File: src/rtl/deconv2x2_upsampler.sv
// Purpose : 2x2 transposed convolution, scatters a 3x3 input map into a 4x4 buffer and streams it out.
// Latency : accepts one pixel per cycle; the 4x4 result streams out from the cycle after the 9th accept.
// Backpress: in_ready low for the whole drain; out_ready low holds out_data and the read index.
//
// Ports:
//   CLK, RSTn              clock, synchronous active-low reset
//   in_valid/in_data/in_ready     8-bit unsigned input pixel stream (row-major, 9 per frame)
//   out_valid/out_data/out_ready  14-bit unsigned output stream (row-major, 16 per frame)
//   frame_sum              sum of the 16 values drained in the last completed frame
//   frame_done             high during the final output handshake of a frame
// Build option: define DECONV_SAT8_EN to clamp out_data (and frame_sum terms) to 255.
module deconv2x2_upsampler #(
    parameter logic [3:0] CORE2X2_0 = 4'b0010,  // tap for out[r+1][c+1]
    parameter logic [3:0] CORE2X2_1 = 4'b0010,  // tap for out[r+1][c]
    parameter logic [3:0] CORE2X2_2 = 4'b0010,  // tap for out[r][c+1]
    parameter logic [3:0] CORE2X2_3 = 4'b0010   // tap for out[r][c]
) (
    input  logic        CLK,
    input  logic        RSTn,
    input  logic        in_valid,
    input  logic [7:0]  in_data,
    output logic        in_ready,
    output logic        out_valid,
    output logic [13:0] out_data,
    input  logic        out_ready,
    output logic [17:0] frame_sum,
    output logic        frame_done
);

    localparam logic ST_ACC   = 1'b0;
    localparam logic ST_DRAIN = 1'b1;

    logic        state;
    logic [13:0] cell_q [16];
    // The input index k is kept as (row, col) so k/3 and k%3 never need computing.
    logic [1:0]  in_row;
    logic [1:0]  in_col;
    logic [3:0]  out_idx;
    logic [17:0] acc_q;

    logic        accept;
    logic        drain_hs;
    logic        last_out;
    logic [3:0]  base;
    logic [11:0] p0, p1, p2, p3;
    logic [11:0] add [16];
    logic [13:0] cell_rd;
    logic [13:0] out_val;

    assign in_ready   = (state == ST_ACC);
    assign out_valid  = (state == ST_DRAIN);
    assign accept     = in_ready && in_valid;
    assign drain_hs   = out_valid && out_ready;
    assign last_out   = (out_idx == 4'd15);
    assign frame_done = drain_hs && last_out;

    assign base = {in_row, 2'b00} + {2'b00, in_col};
    assign p0   = 12'(in_data) * 12'(CORE2X2_0);
    assign p1   = 12'(in_data) * 12'(CORE2X2_1);
    assign p2   = 12'(in_data) * 12'(CORE2X2_2);
    assign p3   = 12'(in_data) * 12'(CORE2X2_3);

    // The four target cells of one pixel are always distinct, so each cell
    // receives at most one product per cycle.
    always_comb begin
        for (int i = 0; i < 16; i++) begin
            add[i] = '0;
        end
        if (accept) begin
            add[base]         = p3;
            add[base + 4'd1]  = p2;
            add[base + 4'd4]  = p1;
            add[base + 4'd5]  = p0;
        end
    end

    assign cell_rd = cell_q[out_idx];

`ifdef DECONV_SAT8_EN
    assign out_val = (cell_rd > 14'd255) ? 14'd255 : {6'b0, cell_rd[7:0]};
`else
    assign out_val = cell_rd;
`endif

    assign out_data = out_valid ? out_val : 14'd0;

    always_ff @(posedge CLK) begin
        if (!RSTn) begin
            state     <= ST_ACC;
            in_row    <= 2'd0;
            in_col    <= 2'd0;
            out_idx   <= 4'd0;
            acc_q     <= 18'd0;
            frame_sum <= 18'd0;
            for (int i = 0; i < 16; i++) begin
                cell_q[i] <= 14'd0;
            end
        end else begin
            if (accept) begin
                for (int i = 0; i < 16; i++) begin
                    cell_q[i] <= cell_q[i] + {2'b00, add[i]};
                end
                if (in_col == 2'd2) begin
                    in_col <= 2'd0;
                    if (in_row == 2'd2) begin
                        in_row <= 2'd0;
                        state  <= ST_DRAIN;
                    end else begin
                        in_row <= in_row + 2'd1;
                    end
                end else begin
                    in_col <= in_col + 2'd1;
                end
            end
            if (drain_hs) begin
                if (last_out) begin
                    frame_sum <= acc_q + {4'b0, out_data};
                    acc_q     <= 18'd0;
                    out_idx   <= 4'd0;
                    state     <= ST_ACC;
                    for (int i = 0; i < 16; i++) begin
                        cell_q[i] <= 14'd0;
                    end
                end else begin
                    acc_q   <= acc_q + {4'b0, out_data};
                    out_idx <= out_idx + 4'd1;
                end
            end
        end
    end

endmodule
File: config.mk
export PLATFORM = ihp-sg13g2
export DESIGN_NAME = deconv2x2_upsampler
export DESIGN_NICKNAME = d
export VERILOG_FILES = /design/src/rtl/deconv2x2_upsampler.sv
export SDC_FILE = /design/constraint.sdc
export NUM_CORES = 1
export LEC_CHECK = 0
export BUFFER_PORTS_ARGS = -buffer_cell sg13g2_buf_2
export CAP_MARGIN = 0
export CORE_MARGIN = 30
export CORE_UTILIZATION = 60
export CTS_CLUSTER_SIZE = 8
export DETAILED_ROUTE_END_ITERATION = 16
export GPL_TIMING_DRIVEN = 0
export PLACE_DENSITY = 0.8
export SYNTH_ARGS = -nofsm -noshare
export SYNTH_HDL_FRONTEND = slang
export SYNTH_SLANG_ARGS = --single-unit
File: constraint.sdc
create_clock -name CLK -period 2.9 [get_ports CLK]
set_clock_uncertainty 0.1 [all_clocks]
set_input_delay 0.58 -clock CLK [delete_from_list [all_inputs] [get_ports CLK]]
set_output_delay 0.58 -clock CLK [all_outputs]
set_load 0.05 [all_outputs]
==> run_results.csv, run 1 <==
group,metric,value,unit
layout,nets,3186,
outcome,status,"complete, no violations",
layout,syn_to_final_growth,17.0,%
pwr,p_seq_frac,0.536,
synthesis,synth-seq-cells,257,
sta,setup-tns-final,0,ns
detailed_routing,ant_nets,0,
sta,finalCritPeriodShare,0.994,
worst_setup_path,slowest_stage,"nor4_2",
pwr,p_int,0.00739,W
worst_setup_path,rrSetupSlack,0.09,ns
synthesis,synth_area,0.0368,sq mm
synthesis,yosysWarnings,1,
pwr,peakVddDrop,13600,uV
pwr,p_switching,0.00176,W
clock_network,cts_buffers,42,
synthesis,syn_inst,2666,
floorplan,die_area,0.0947,sq mm
worst_setup_path,cp_data_arrival_time,2.98,ns
synthesis,synth_top_flop_cell,"dfrbpq_1",
clock_network,cts_htree_levels,3,
detailed_routing,wl,106,mm
sta,fmax,0.347,GHz
floorplan,row_count,65,
global_routing,track_usage,0.143,
worst_setup_path,critPathLaunchType,"primary input",
layout,multi_input_area,0.0202,sq mm
placement,gp_congestion,0.540,
layout,regArea,0.0126,sq mm
pwr,power_frac_comb,0.084,
detailed_routing,first_pass_iters,5,
clock_network,clk_path_buf_depth,3,
worst_setup_path,worst_ep_required_time,2.99,ns
floorplan,fp.dieH,308,um
global_routing,grt_max_degree,9,
global_routing,grt_pass1_wl,152,mm
floorplan,die_w,308,um
synthesis,yosys.area.top_type,"dfrbpq_1",
worst_setup_path,cp-end-kind,"flip-flop",
sta,setup_viol,0,
detailed_routing,via_count,21480,
layout,n_antenna_cell,0,
sta,final_hold_viol_count,0,
synthesis,synth_top_area_frac,0.342,
placement,hpwlAfterDp,85.6,mm
floorplan,initial_utilization,0.606,
sta,drv_fanout,0,
pwr,power_density,213,mW/mm^2
placement,portBuffers,35,
worst_setup_path,path_max_fanout,8,
global_routing,grt_pass1_vias,19644,
synthesis,yosys.cell_types.count,40,
layout,stdcell_count,3181,
synthesis,synthTopCellsByArea,"dfrbpq_1, o21ai_1, xnor2_1",
clock_network,cts_hold_buffers,0,
layout,n_fill_cell,2913,
min_path,hold_path_depth,1,
sta,period_needed,2.88,ns
worst_setup_path,cp_slowest_stage_delay,0.22,ns
global_routing,grt_antenna_before_repair,0,
worst_setup_path,rr_startpoint,"out_valid$_SDFF_PN0_",
floorplan,n_tap_cell,0,
pwr,pwr-share-clk,0.380,
clock_network,root_buffer,"buf_8",
synthesis,synth.avg_cell_area,13.8,sq um
pwr,cellLeakagePower,1360,nW
worst_setup_path,path_class,"primary input to flip-flop",
sta,relSlewSlack,0.831,
floorplan,pin_count,47,
clock_network,cts.sinks,257,
sta,finalMaxSlewViolations,0,
worst_setup_path,path_cells,"buf_16 > buf_4 > buf_8 > buf_2 > buf_8 > buf_2 > and3_1 > a21oi_2 > a21oi_1 > a21oi_2 > o21ai_1 > a221oi_1 > nor4_2 > nor4_1 > nor4_2 > buf_1 > a21oi_1 > o21ai_1 > o21ai_1",
global_routing,grt_overflow,0,
floorplan,core,0.0607,sq mm
sta,tightest_slew,0.424,ns
sta,holdWs,0.180,ns
layout,drive_gt1_frac,0.0990,
min_path,hp-class,"flip-flop to flip-flop",
pwr,switching_share,0.192,
worst_setup_path,reg2regPathDepth,21,
placement,dpl.cell_count,3093,
detailed_routing,wl_per_cell,33.4,um
worst_setup_path,worstReg2RegEnd,"cell_q[11][12]$_SDFFE_PP0P_",
pwr,total_power,0.00915,W
worst_setup_path,crit_top_cell,"o21ai_1",
clock_network,clk_latency,0.33,ns
synthesis,ys_seq_area_frac,0.342,
clock_network,cts_tree,"done",
clock_network,clk_pin_slew,0.03,ns
detailed_routing,first_iter_violations,2364,
detailed_routing,drc,0,
job,drv_cap,0,
detailed_routing,viasPerCell,6.75,
min_path,holdCritStartpoint,"acc_q[0]$_SDFFE_PN0P_",
min_path,min_to,"acc_q[0]$_SDFFE_PN0P_",
## critical path: cells and delay by family
| family | cells | cell delay [ns] |
|---|---|---|
| and+or+nand+nor | 4 | 0.70 |
| AOI/OAI and AO/OA | 8 | 0.91 |
| buffers and inverters | 7 | 0.78 |
## placed cells by master, fill, tap and decap left out, drive strengths merged
cell    instances
a21o           58
a21oi         166
a221oi         24
a22oi          64
and2           56
and3           21
and4            3
buf           639
dfrbpq        257
inv           119
mux2           69
mux4           28
nand2         221
nand2b         38
nand3         118
nand3b         18
nand4          49
nor2          303
nor2b          15
nor3           84
nor4           36
o21ai         265
or2            32
or3            26
or4             3
tiehi         257
tielo           1
xnor2         153
xor2           58
## cells by family (layout without fill, tap and decap cells)
| kind of cell | after synthesis | after routing | synth area share |
|---|---|---|---|
| AND/OR/NAND/NOR | 1023 | 1023 | 0.242 |
| AO/OA/AOI/OAI | 577 | 577 | 0.156 |
| buffers and inverters | 499 | 758 | 0.113 |
| flip-flops | 257 | 257 | 0.342 |
| XOR/XNOR | 211 | 211 | 0.0832 |
| multiplexers | 97 | 97 | 0.0630 |
| other | 2 | 258 | 0.000394 |
## worst max-delay path by stage
stage                                        endpoint  slack, ns            startpoint
final                     cell_q[0][12]$_SDFFCE_PN0P_       0.02            in_data[0]
after global routing           acc_q[16]$_SDFFE_PN0P_      -0.04             flip-flop
after CTS                  cell_q[0][7]$_SDFFCE_PN0P_      0.007  out_valid$_SDFF_PN0_
after detailed placement       acc_q[17]$_SDFFE_PN0P_      -0.85             flip-flop
after global placement    cell_q[6][13]$_SDFFCE_PP0P_      -0.02            in_data[3]
after floorplan           cell_q[4][13]$_SDFFCE_PP0P_       0.44            in_data[0]
## power by group through the flow
stage	Clock [W]	Sequential, W	Combinational [W]
after floorplan	0	0.00494	0.000466
after global placement	0	0.00495	0.000647
after detailed placement	0	0.00495	0.000716
after CTS	0.00345	0.00491	0.000724
after global routing	0.00358	0.00491	0.000817
final	0.00348	0.00491	0.000768
## synth_stat cells (49+ instances only)
| library cell | n |
|---|---|
| a21o_1 | 58 |
| a21oi_1 | 153 |
| a22oi_1 | 64 |
| and2_1 | 56 |
| buf_1 | 279 |
| buf_2 | 50 |
| dfrbpq_1 | 257 |
| inv_1 | 117 |
| mux2_1 | 69 |
| nand2_1 | 218 |
| nand3_1 | 118 |
| nand4_1 | 49 |
| nor2_1 | 298 |
| nor3_1 | 79 |
| o21ai_1 | 265 |
| xnor2_1 | 153 |
| xor2_1 | 58 |
## metrics by stage
stage	cell area, sq um	setup slack, ns	util
final	43100	0.0161	0.709
after global routing	43100	-0.0387	0.709
after CTS	42600	0.00729	0.701
after detailed placement	40000	-0.851	0.658
after global placement	39000	-0.0176	0.642
after floorplan	38700	0.438	-
## area by class of cell
cell class	instances	area share
multi-input combinational	1908	0.468
tie	258	0.0435
inverter	118	0.0152
clock buffer	50	0.0481
timing repair buffer	210	0.0488
buffer	379	0.0837
clock inverter	1	0.000126
sequential	257	0.292
## layer usage
metal	up-vias	track usage	wire, um
Metal4	95	0.0246	14400
Metal2	9785	0.334	45400
Metal5	-	0.00338	1360
Metal3	1664	0.223	45300
Metal1	9936	-	-
## sequential cells by signal (all words and copies together), names as in the netlist, named ones only
register and cells:
out_idx 4, cell_q 208, acc_q 18, in_col 2
out_valid 1, in_row 2, frame_sum 18
## repair_timing
action | in CTS | in global routing
cloned | 0 | 0
setup buffers | 16 | 26
pin swaps | 11 | 30
gates resized for setup | 82 | 57
endpoints found under the setup margin | 240 | 117
(Power assumes the default switching activity.)
==> run 2, diff against run 1 <==
Settings changed: RECOVER_POWER set to 50.
==> run 2 against run 1 <==
Effect of this change:
- hold slack is essentially flat
- sequential share of layout area is essentially flat
- design area about the same
- critical path type unchanged
==> run_results.csv, run 2 (synthesis results as in run 1) <==
group,metric,value,unit
outcome,status,"complete, no violations",
placement,portBuffers,35,
worst_setup_path,slowest_stage,"nor4_2",
pwr,peakVddDrop,13600,uV
worst_setup_path,worst_ep_required_time,2.99,ns
pwr,cellLeakagePower,1360,nW
global_routing,grt_max_degree,9,
worst_setup_path,path_class,"primary input to flip-flop",
worst_setup_path,worstReg2RegEnd,"cell_q[11][12]$_SDFFE_PP0P_",
sta,drv_fanout,0,
detailed_routing,drc,0,
layout,layout_commonest_cell,"buf_1",
sta,setup-tns-final,0,ns
layout,stdcell_count,3181,
global_routing,grt_pass1_vias,19644,
layout,final_cell_mix,"buf_1, nor2_1, o21ai_1",
floorplan,pin_count,47,
floorplan,fp.dieH,308,um
sta,tightest_slew,0.406,ns
worst_setup_path,rr_startpoint,"out_valid$_SDFF_PN0_",
clock_network,cts_hold_buffers,0,
min_path,holdCritStartpoint,"acc_q[0]$_SDFFE_PN0P_",
placement,hpwlAfterDp,85.6,mm
floorplan,row_count,65,
global_routing,grt_antenna_before_repair,0,
sta,final_hold_viol_count,0,
worst_setup_path,cp_slowest_stage_delay,0.22,ns
detailed_routing,wl,106,mm
floorplan,initial_utilization,0.606,
min_path,hp-class,"flip-flop to flip-flop",
worst_setup_path,critPathBufInv,7,
layout,largest_reg_flops,208,
worst_setup_path,startpoint,"in_data[0]",
sta,finalMaxSlewViolations,0,
detailed_routing,viasPerCell,6.77,
min_path,min_to,"acc_q[0]$_SDFFE_PN0P_",
sta,finalCritPeriodShare,0.985,
detailed_routing,via_count,21531,
floorplan,n_tap_cell,0,
global_routing,track_usage,0.143,
layout,nets,3186,
detailed_routing,first_pass_iters,5,
detailed_routing,wl_per_cell,33.4,um
sta,setup_viol,0,
global_routing,grt_pass1_wl,152,mm
detailed_routing,ant_nets,0,
layout,syn_to_final_growth,16.9,%
worst_setup_path,cp-end-kind,"flip-flop",
clock_network,cts_htree_levels,3,
worst_setup_path,reg2regPathDepth,21,
worst_setup_path,critPathLaunchType,"primary input",
clock_network,cts.sinks,257,
min_path,hold_path_depth,1,
clock_network,root_buffer,"buf_8",
floorplan,die_w,308,um
clock_network,clk_latency,0.33,ns
worst_setup_path,cpLargestDelayFamily,"compound AO/OA/AOI/OAI gates",
floorplan,die_area,0.0947,sq mm
placement,gp_congestion,0.540,
layout,drive_gt1_frac,0.0927,
detailed_routing,first_iter_violations,2284,
placement,dpl.cell_count,3093,
worst_setup_path,path_max_fanout,8,
clock_network,cts_buffers,42,
worst_setup_path,crit_top_cell,"o21ai_1",
worst_setup_path,cp_data_arrival_time,2.95,ns
global_routing,grt_overflow,0,
worst_setup_path,path_cells,"buf_16 > buf_4 > buf_8 > buf_2 > buf_8 > buf_2 > and3_1 > a21oi_2 > a21oi_1 > a21oi_2 > o21ai_1 > a221oi_1 > nor4_2 > nor4_1 > nor4_2 > buf_1 > a21oi_1 > o21ai_1 > o21ai_1",
clock_network,clk_pin_slew,0.03,ns
layout,largestRegisters,"cell_q x208, acc_q x18, frame_sum x18",
sta,relSlewSlack,0.838,
sta,fmax,0.350,GHz
job,drv_cap,0,
layout,largest-register,"cell_q",
sta,period_needed,2.86,ns
clock_network,clk_path_buf_depth,3,
layout,n_antenna_cell,0,
pwr,power_density,212,mW/mm^2
layout,fin_util,0.708,
worst_setup_path,rrSetupSlack,0.09,ns
floorplan,core,0.0607,sq mm
clock_network,cts_tree,"done",
## run 2: timing repair
item,4_1_cts,5_1_grt
setup endpoints to repair,240,117
pin swaps,11,30
endpoints found under the hold margin,0,0
resized for setup,82,57
setup buffers,16,26
## run 2: power by group
part / internal (W) / total, W / switching, W
clock: 0.00227 / 0.00347 / 0.00119
combinational: 0.000231 / 0.000766 / 0.000534
sequential: 0.00489 / 0.00491 / 0.0000192
total: 0.00739 / 0.00914 / 0.00175
## run 2: layout make-up
type                            count  area [sq um]
Sequential cell                   257         12600
Fill cell                        2928         17700
Inverter                          118           653
Tie cell                          258          1870
Timing Repair Buffer              210          2070
Clock buffer                       50          2070
Multi-Input combinational cell   1908         20200
Clock inverter                      1          5.44
Buffer                            379          3600
## run 2: how the worst max path moves through the flow
| stage | to | slack [ns] | cells after the start |
|---|---|---|---|
| 2_1_floorplan | cell_q[4][13]$_SDFFCE_PP0P_ | 0.44 | 15 |
| 3_3_place_gp | cell_q[6][13]$_SDFFCE_PP0P_ | -0.02 | 13 |
| 3_5_place_dp | acc_q[17]$_SDFFE_PN0P_ | -0.85 | 21 |
| 4_1_cts | cell_q[0][7]$_SDFFCE_PN0P_ | 0.007 | 18 |
| 5_1_grt | acc_q[16]$_SDFFE_PN0P_ | -0.04 | 19 |
| 6_report | cell_q[0][12]$_SDFFCE_PN0P_ | 0.04 | 19 |
## run 2: layer usage
metal | track usage | part of all wire | wire length (um) | up-vias
Metal3 | 0.223 | 0.42 | 45100 | 1768
Metal5 | 0.00338 | 0.014 | 1520 | -
Metal4 | 0.0246 | 0.14 | 14700 | 125
Metal1 | - | - | - | 9940
Metal2 | 0.334 | 0.42 | 44900 | 9698
## run 2: per-stage QoR
stage               area (sq um)  worst slack (ns)  total power (W)  hold slack [ns]
finish                     43000            0.0426          0.00914            0.180
global route               43000           -0.0387          0.00931            0.197
detailed placement         40000            -0.851          0.00566            0.166
CTS                        42600           0.00729          0.00909            0.175
floorplan                  38700             0.438          0.00541            0.155
global placement           39000           -0.0176          0.00559            0.164
## run 2: worst reg2reg max path: stages (launching register included)
cell and delay, ns:
dfrbpq_1 0.19, buf_8 0.09, buf_4 0.12, nor2b_1 0.07, buf_2 0.12, buf_8 0.09
buf_2 0.15, nand2_2 0.13, nor2_1 0.09, buf_4 0.13, buf_4 0.15, o21ai_1 0.07
buf_4 0.11, a21oi_1 0.12, nor3_1 0.08, o21ai_1 0.13, buf_2 0.13, nand2_1 0.10
o21ai_1 0.16, buf_1 0.15, nand2_1 0.08, mux2_1 0.14
==> run 3, diff against run 2 <==
Clock period 2.9 ns to 2.8 ns, I/O delays scaled along.
==> run 3 against run 2 <==
Effect of this change:
- total power rose by 3.8%
- count of clock-buffer cells in the layout did not move
- largest cell class unchanged
- the run now ends with negative setup slack unresolved
- critical path type unchanged
- critical endpoint is now cell_q[0][11]$_SDFFCE_PN0P_
- worst setup slack got worse by 0.11 ns
- wire length rose by 1.1%
==> run_results.csv, run 3 (synthesis results as in run 1) <==
group,metric,value,unit
min_path,hp-class,"flip-flop to flip-flop",
pwr,cellLeakagePower,1340,nW
layout,fin_area,0.0436,sq mm
worst_setup_path,rr_startpoint,"out_valid$_SDFF_PN0_",
worst_setup_path,cpLargestDelayFamily,"buffers and inverters",
detailed_routing,wl_per_cell,33.4,um
detailed_routing,wl_metal4,16.0,mm
global_routing,grt_max_degree,9,
placement,hpwlAfterDp,85.6,mm
min_path,min_to,"acc_q[0]$_SDFFE_PN0P_",
sta,tightest_slew,0.424,ns
outcome,violations,"negative setup slack",
worst_setup_path,cp_slowest_stage_delay,0.27,ns
worst_setup_path,slowest_stage,"a221oi_1",
floorplan,core,0.0607,sq mm
pwr,peakVddDrop,14400,uV
layout,largest_reg_flops,208,
floorplan,fp.dieH,308,um
sta,finalCritPeriodShare,1.03,
floorplan,row_count,65,
clock_network,clk_pin_slew,0.03,ns
worst_setup_path,reg2regPathDepth,18,
worst_setup_path,worst_ep_required_time,2.88,ns
layout,drive_gt1_frac,0.106,
detailed_routing,wl_metal3,45.7,mm
worst_setup_path,path_cells,"buf_16 > buf_4 > buf_8 > buf_4 > buf_8 > buf_2 > and3_1 > a21oi_2 > a21oi_1 > a21oi_2 > o21ai_1 > a221oi_1 > nor4_2 > buf_2 > nor4_1 > nor4_2 > buf_2 > buf_1 > o21ai_1 > nor2b_1",
sta,fin_ws,-0.0719,ns
clock_network,cts.sinks,257,
detailed_routing,wl,107,mm
job,drv_cap,0,
global_routing,grt_pass1_wl,152,mm
placement,place_area,0.0400,sq mm
detailed_routing,via_count,21828,
detailed_routing,first_iter_violations,2259,
worst_setup_path,rrSetupSlack,-0.01,ns
global_routing,grt_overflow,0,
layout,n_antenna_cell,0,
global_routing,grt_pass1_vias,19674,
detailed_routing,ant_nets,0,
placement,portBuffers,35,
min_path,holdCritStartpoint,"acc_q[0]$_SDFFE_PN0P_",
layout,fin_util,0.719,
floorplan,die_area,0.0947,sq mm
sta,fmax,0.348,GHz
global_routing,grt_antenna_before_repair,0,
worst_setup_path,critPathLaunchType,"primary input",
clock_network,cts_buffers,42,
detailed_routing,first_pass_iters,5,
clock_network,cts_hold_buffers,0,
layout,largest-register,"cell_q",
min_path,hold_path_depth,1,
sta,finalMaxSlewViolations,0,
clock_network,cts_htree_levels,3,
worst_setup_path,critPathBufInv,9,
sta,drv_fanout,0,
layout,layout_commonest_cell,"buf_1",
floorplan,n_tap_cell,0,
worst_setup_path,path_class,"primary input to flip-flop",
sta,period_needed,2.87,ns
clock_network,clk_path_buf_depth,3,
layout,syn_to_final_growth,18.5,%
sta,relSlewSlack,0.831,
clock_network,root_buffer,"buf_8",
worst_setup_path,startpoint,"in_data[0]",
outcome,status,"finished with violations",
worst_setup_path,cp_data_arrival_time,2.95,ns
layout,nets,3216,
worst_setup_path,worstReg2RegEnd,"cell_q[0][11]$_SDFFCE_PN0P_",
floorplan,initial_utilization,0.606,
floorplan,die_w,308,um
pwr,power_density,217,mW/mm^2
detailed_routing,wl_metal2,44.5,mm
floorplan,pin_count,47,
layout,final_cell_mix,"buf_1, nor2_1, o21ai_1",
worst_setup_path,crit_top_cell,"buf_2",
worst_setup_path,cp-end-kind,"flip-flop",
detailed_routing,viasPerCell,6.80,
clock_network,clk_latency,0.33,ns
sta,setup_viol,1,
detailed_routing,drc,0,
global_routing,track_usage,0.143,
clock_network,cts_tree,"done",
placement,gp_congestion,0.540,
worst_setup_path,path_max_fanout,8,
layout,largestRegisters,"cell_q x208, acc_q x18, frame_sum x18",
sta,final_hold_viol_count,0,
-- run 3: repair_timing --
action	4_1_cts	5_1_grt
gates cloned	0	0
pin swaps	21	49
endpoints found under the setup margin	252	142
hold endpoints to repair	0	0
setup buffers	26	46
resized for setup	110	81
-- run 3: layer usage --
layer / part of all wire / up-vias / GRT usage
Metal1: - / 9981 / -
Metal2: 0.41 / 9872 / 0.335
Metal3: 0.43 / 1862 / 0.223
Metal4: 0.15 / 113 / 0.0254
Metal5: 0.012 / - / 0.00338
-- run 3: cell type report --
cell class              count  area (sq um)
multi-input cells        1908         20200
repair buffers            241          2530
plain buffers             378          3660
inverters                 118           659
fillers                  2870         17100
clock buffers              50          2070
clock inverters             1          5.44
flip-flops and latches    257         12600
tie cells                 258          1870
-- run 3: power by group --
group / internal [W] / total, W / switching [W]
Combinational: 0.000248 / 0.000808 / 0.000559
Clock: 0.00235 / 0.00360 / 0.00124
Sequential: 0.00506 / 0.00508 / 0.0000201
Total: 0.00767 / 0.00949 / 0.00182
-- run 3: worst max-delay path by stage --
stage                                             end  slack, ns  depth (start not counted)
after global placement    cell_q[6][13]$_SDFFCE_PP0P_       -0.1                         13
final                     cell_q[0][11]$_SDFFCE_PN0P_      -0.07                         20
after CTS                      acc_q[17]$_SDFFE_PN0P_     -0.002                         20
after floorplan           cell_q[4][13]$_SDFFCE_PP0P_       0.36                         15
after detailed placement       acc_q[17]$_SDFFE_PN0P_      -0.95                         21
after global routing      cell_q[0][11]$_SDFFCE_PN0P_      -0.06                         20
-- run 3: metrics by stage --
step                cells  hold slack [ns]  power [W]  TNS (ns)  setup slack (ns)
floorplan            2922            0.155    0.00560         0             0.358
global placement     2957            0.164    0.00579    -0.903           -0.0976
detailed placement   3093            0.166    0.00587   -106.80            -0.951
CTS                  3168            0.175    0.00941  -0.00225          -0.00225
global route         3211            0.197    0.00966    -0.363           -0.0574
finish               3211            0.182    0.00949   -0.0719           -0.0719
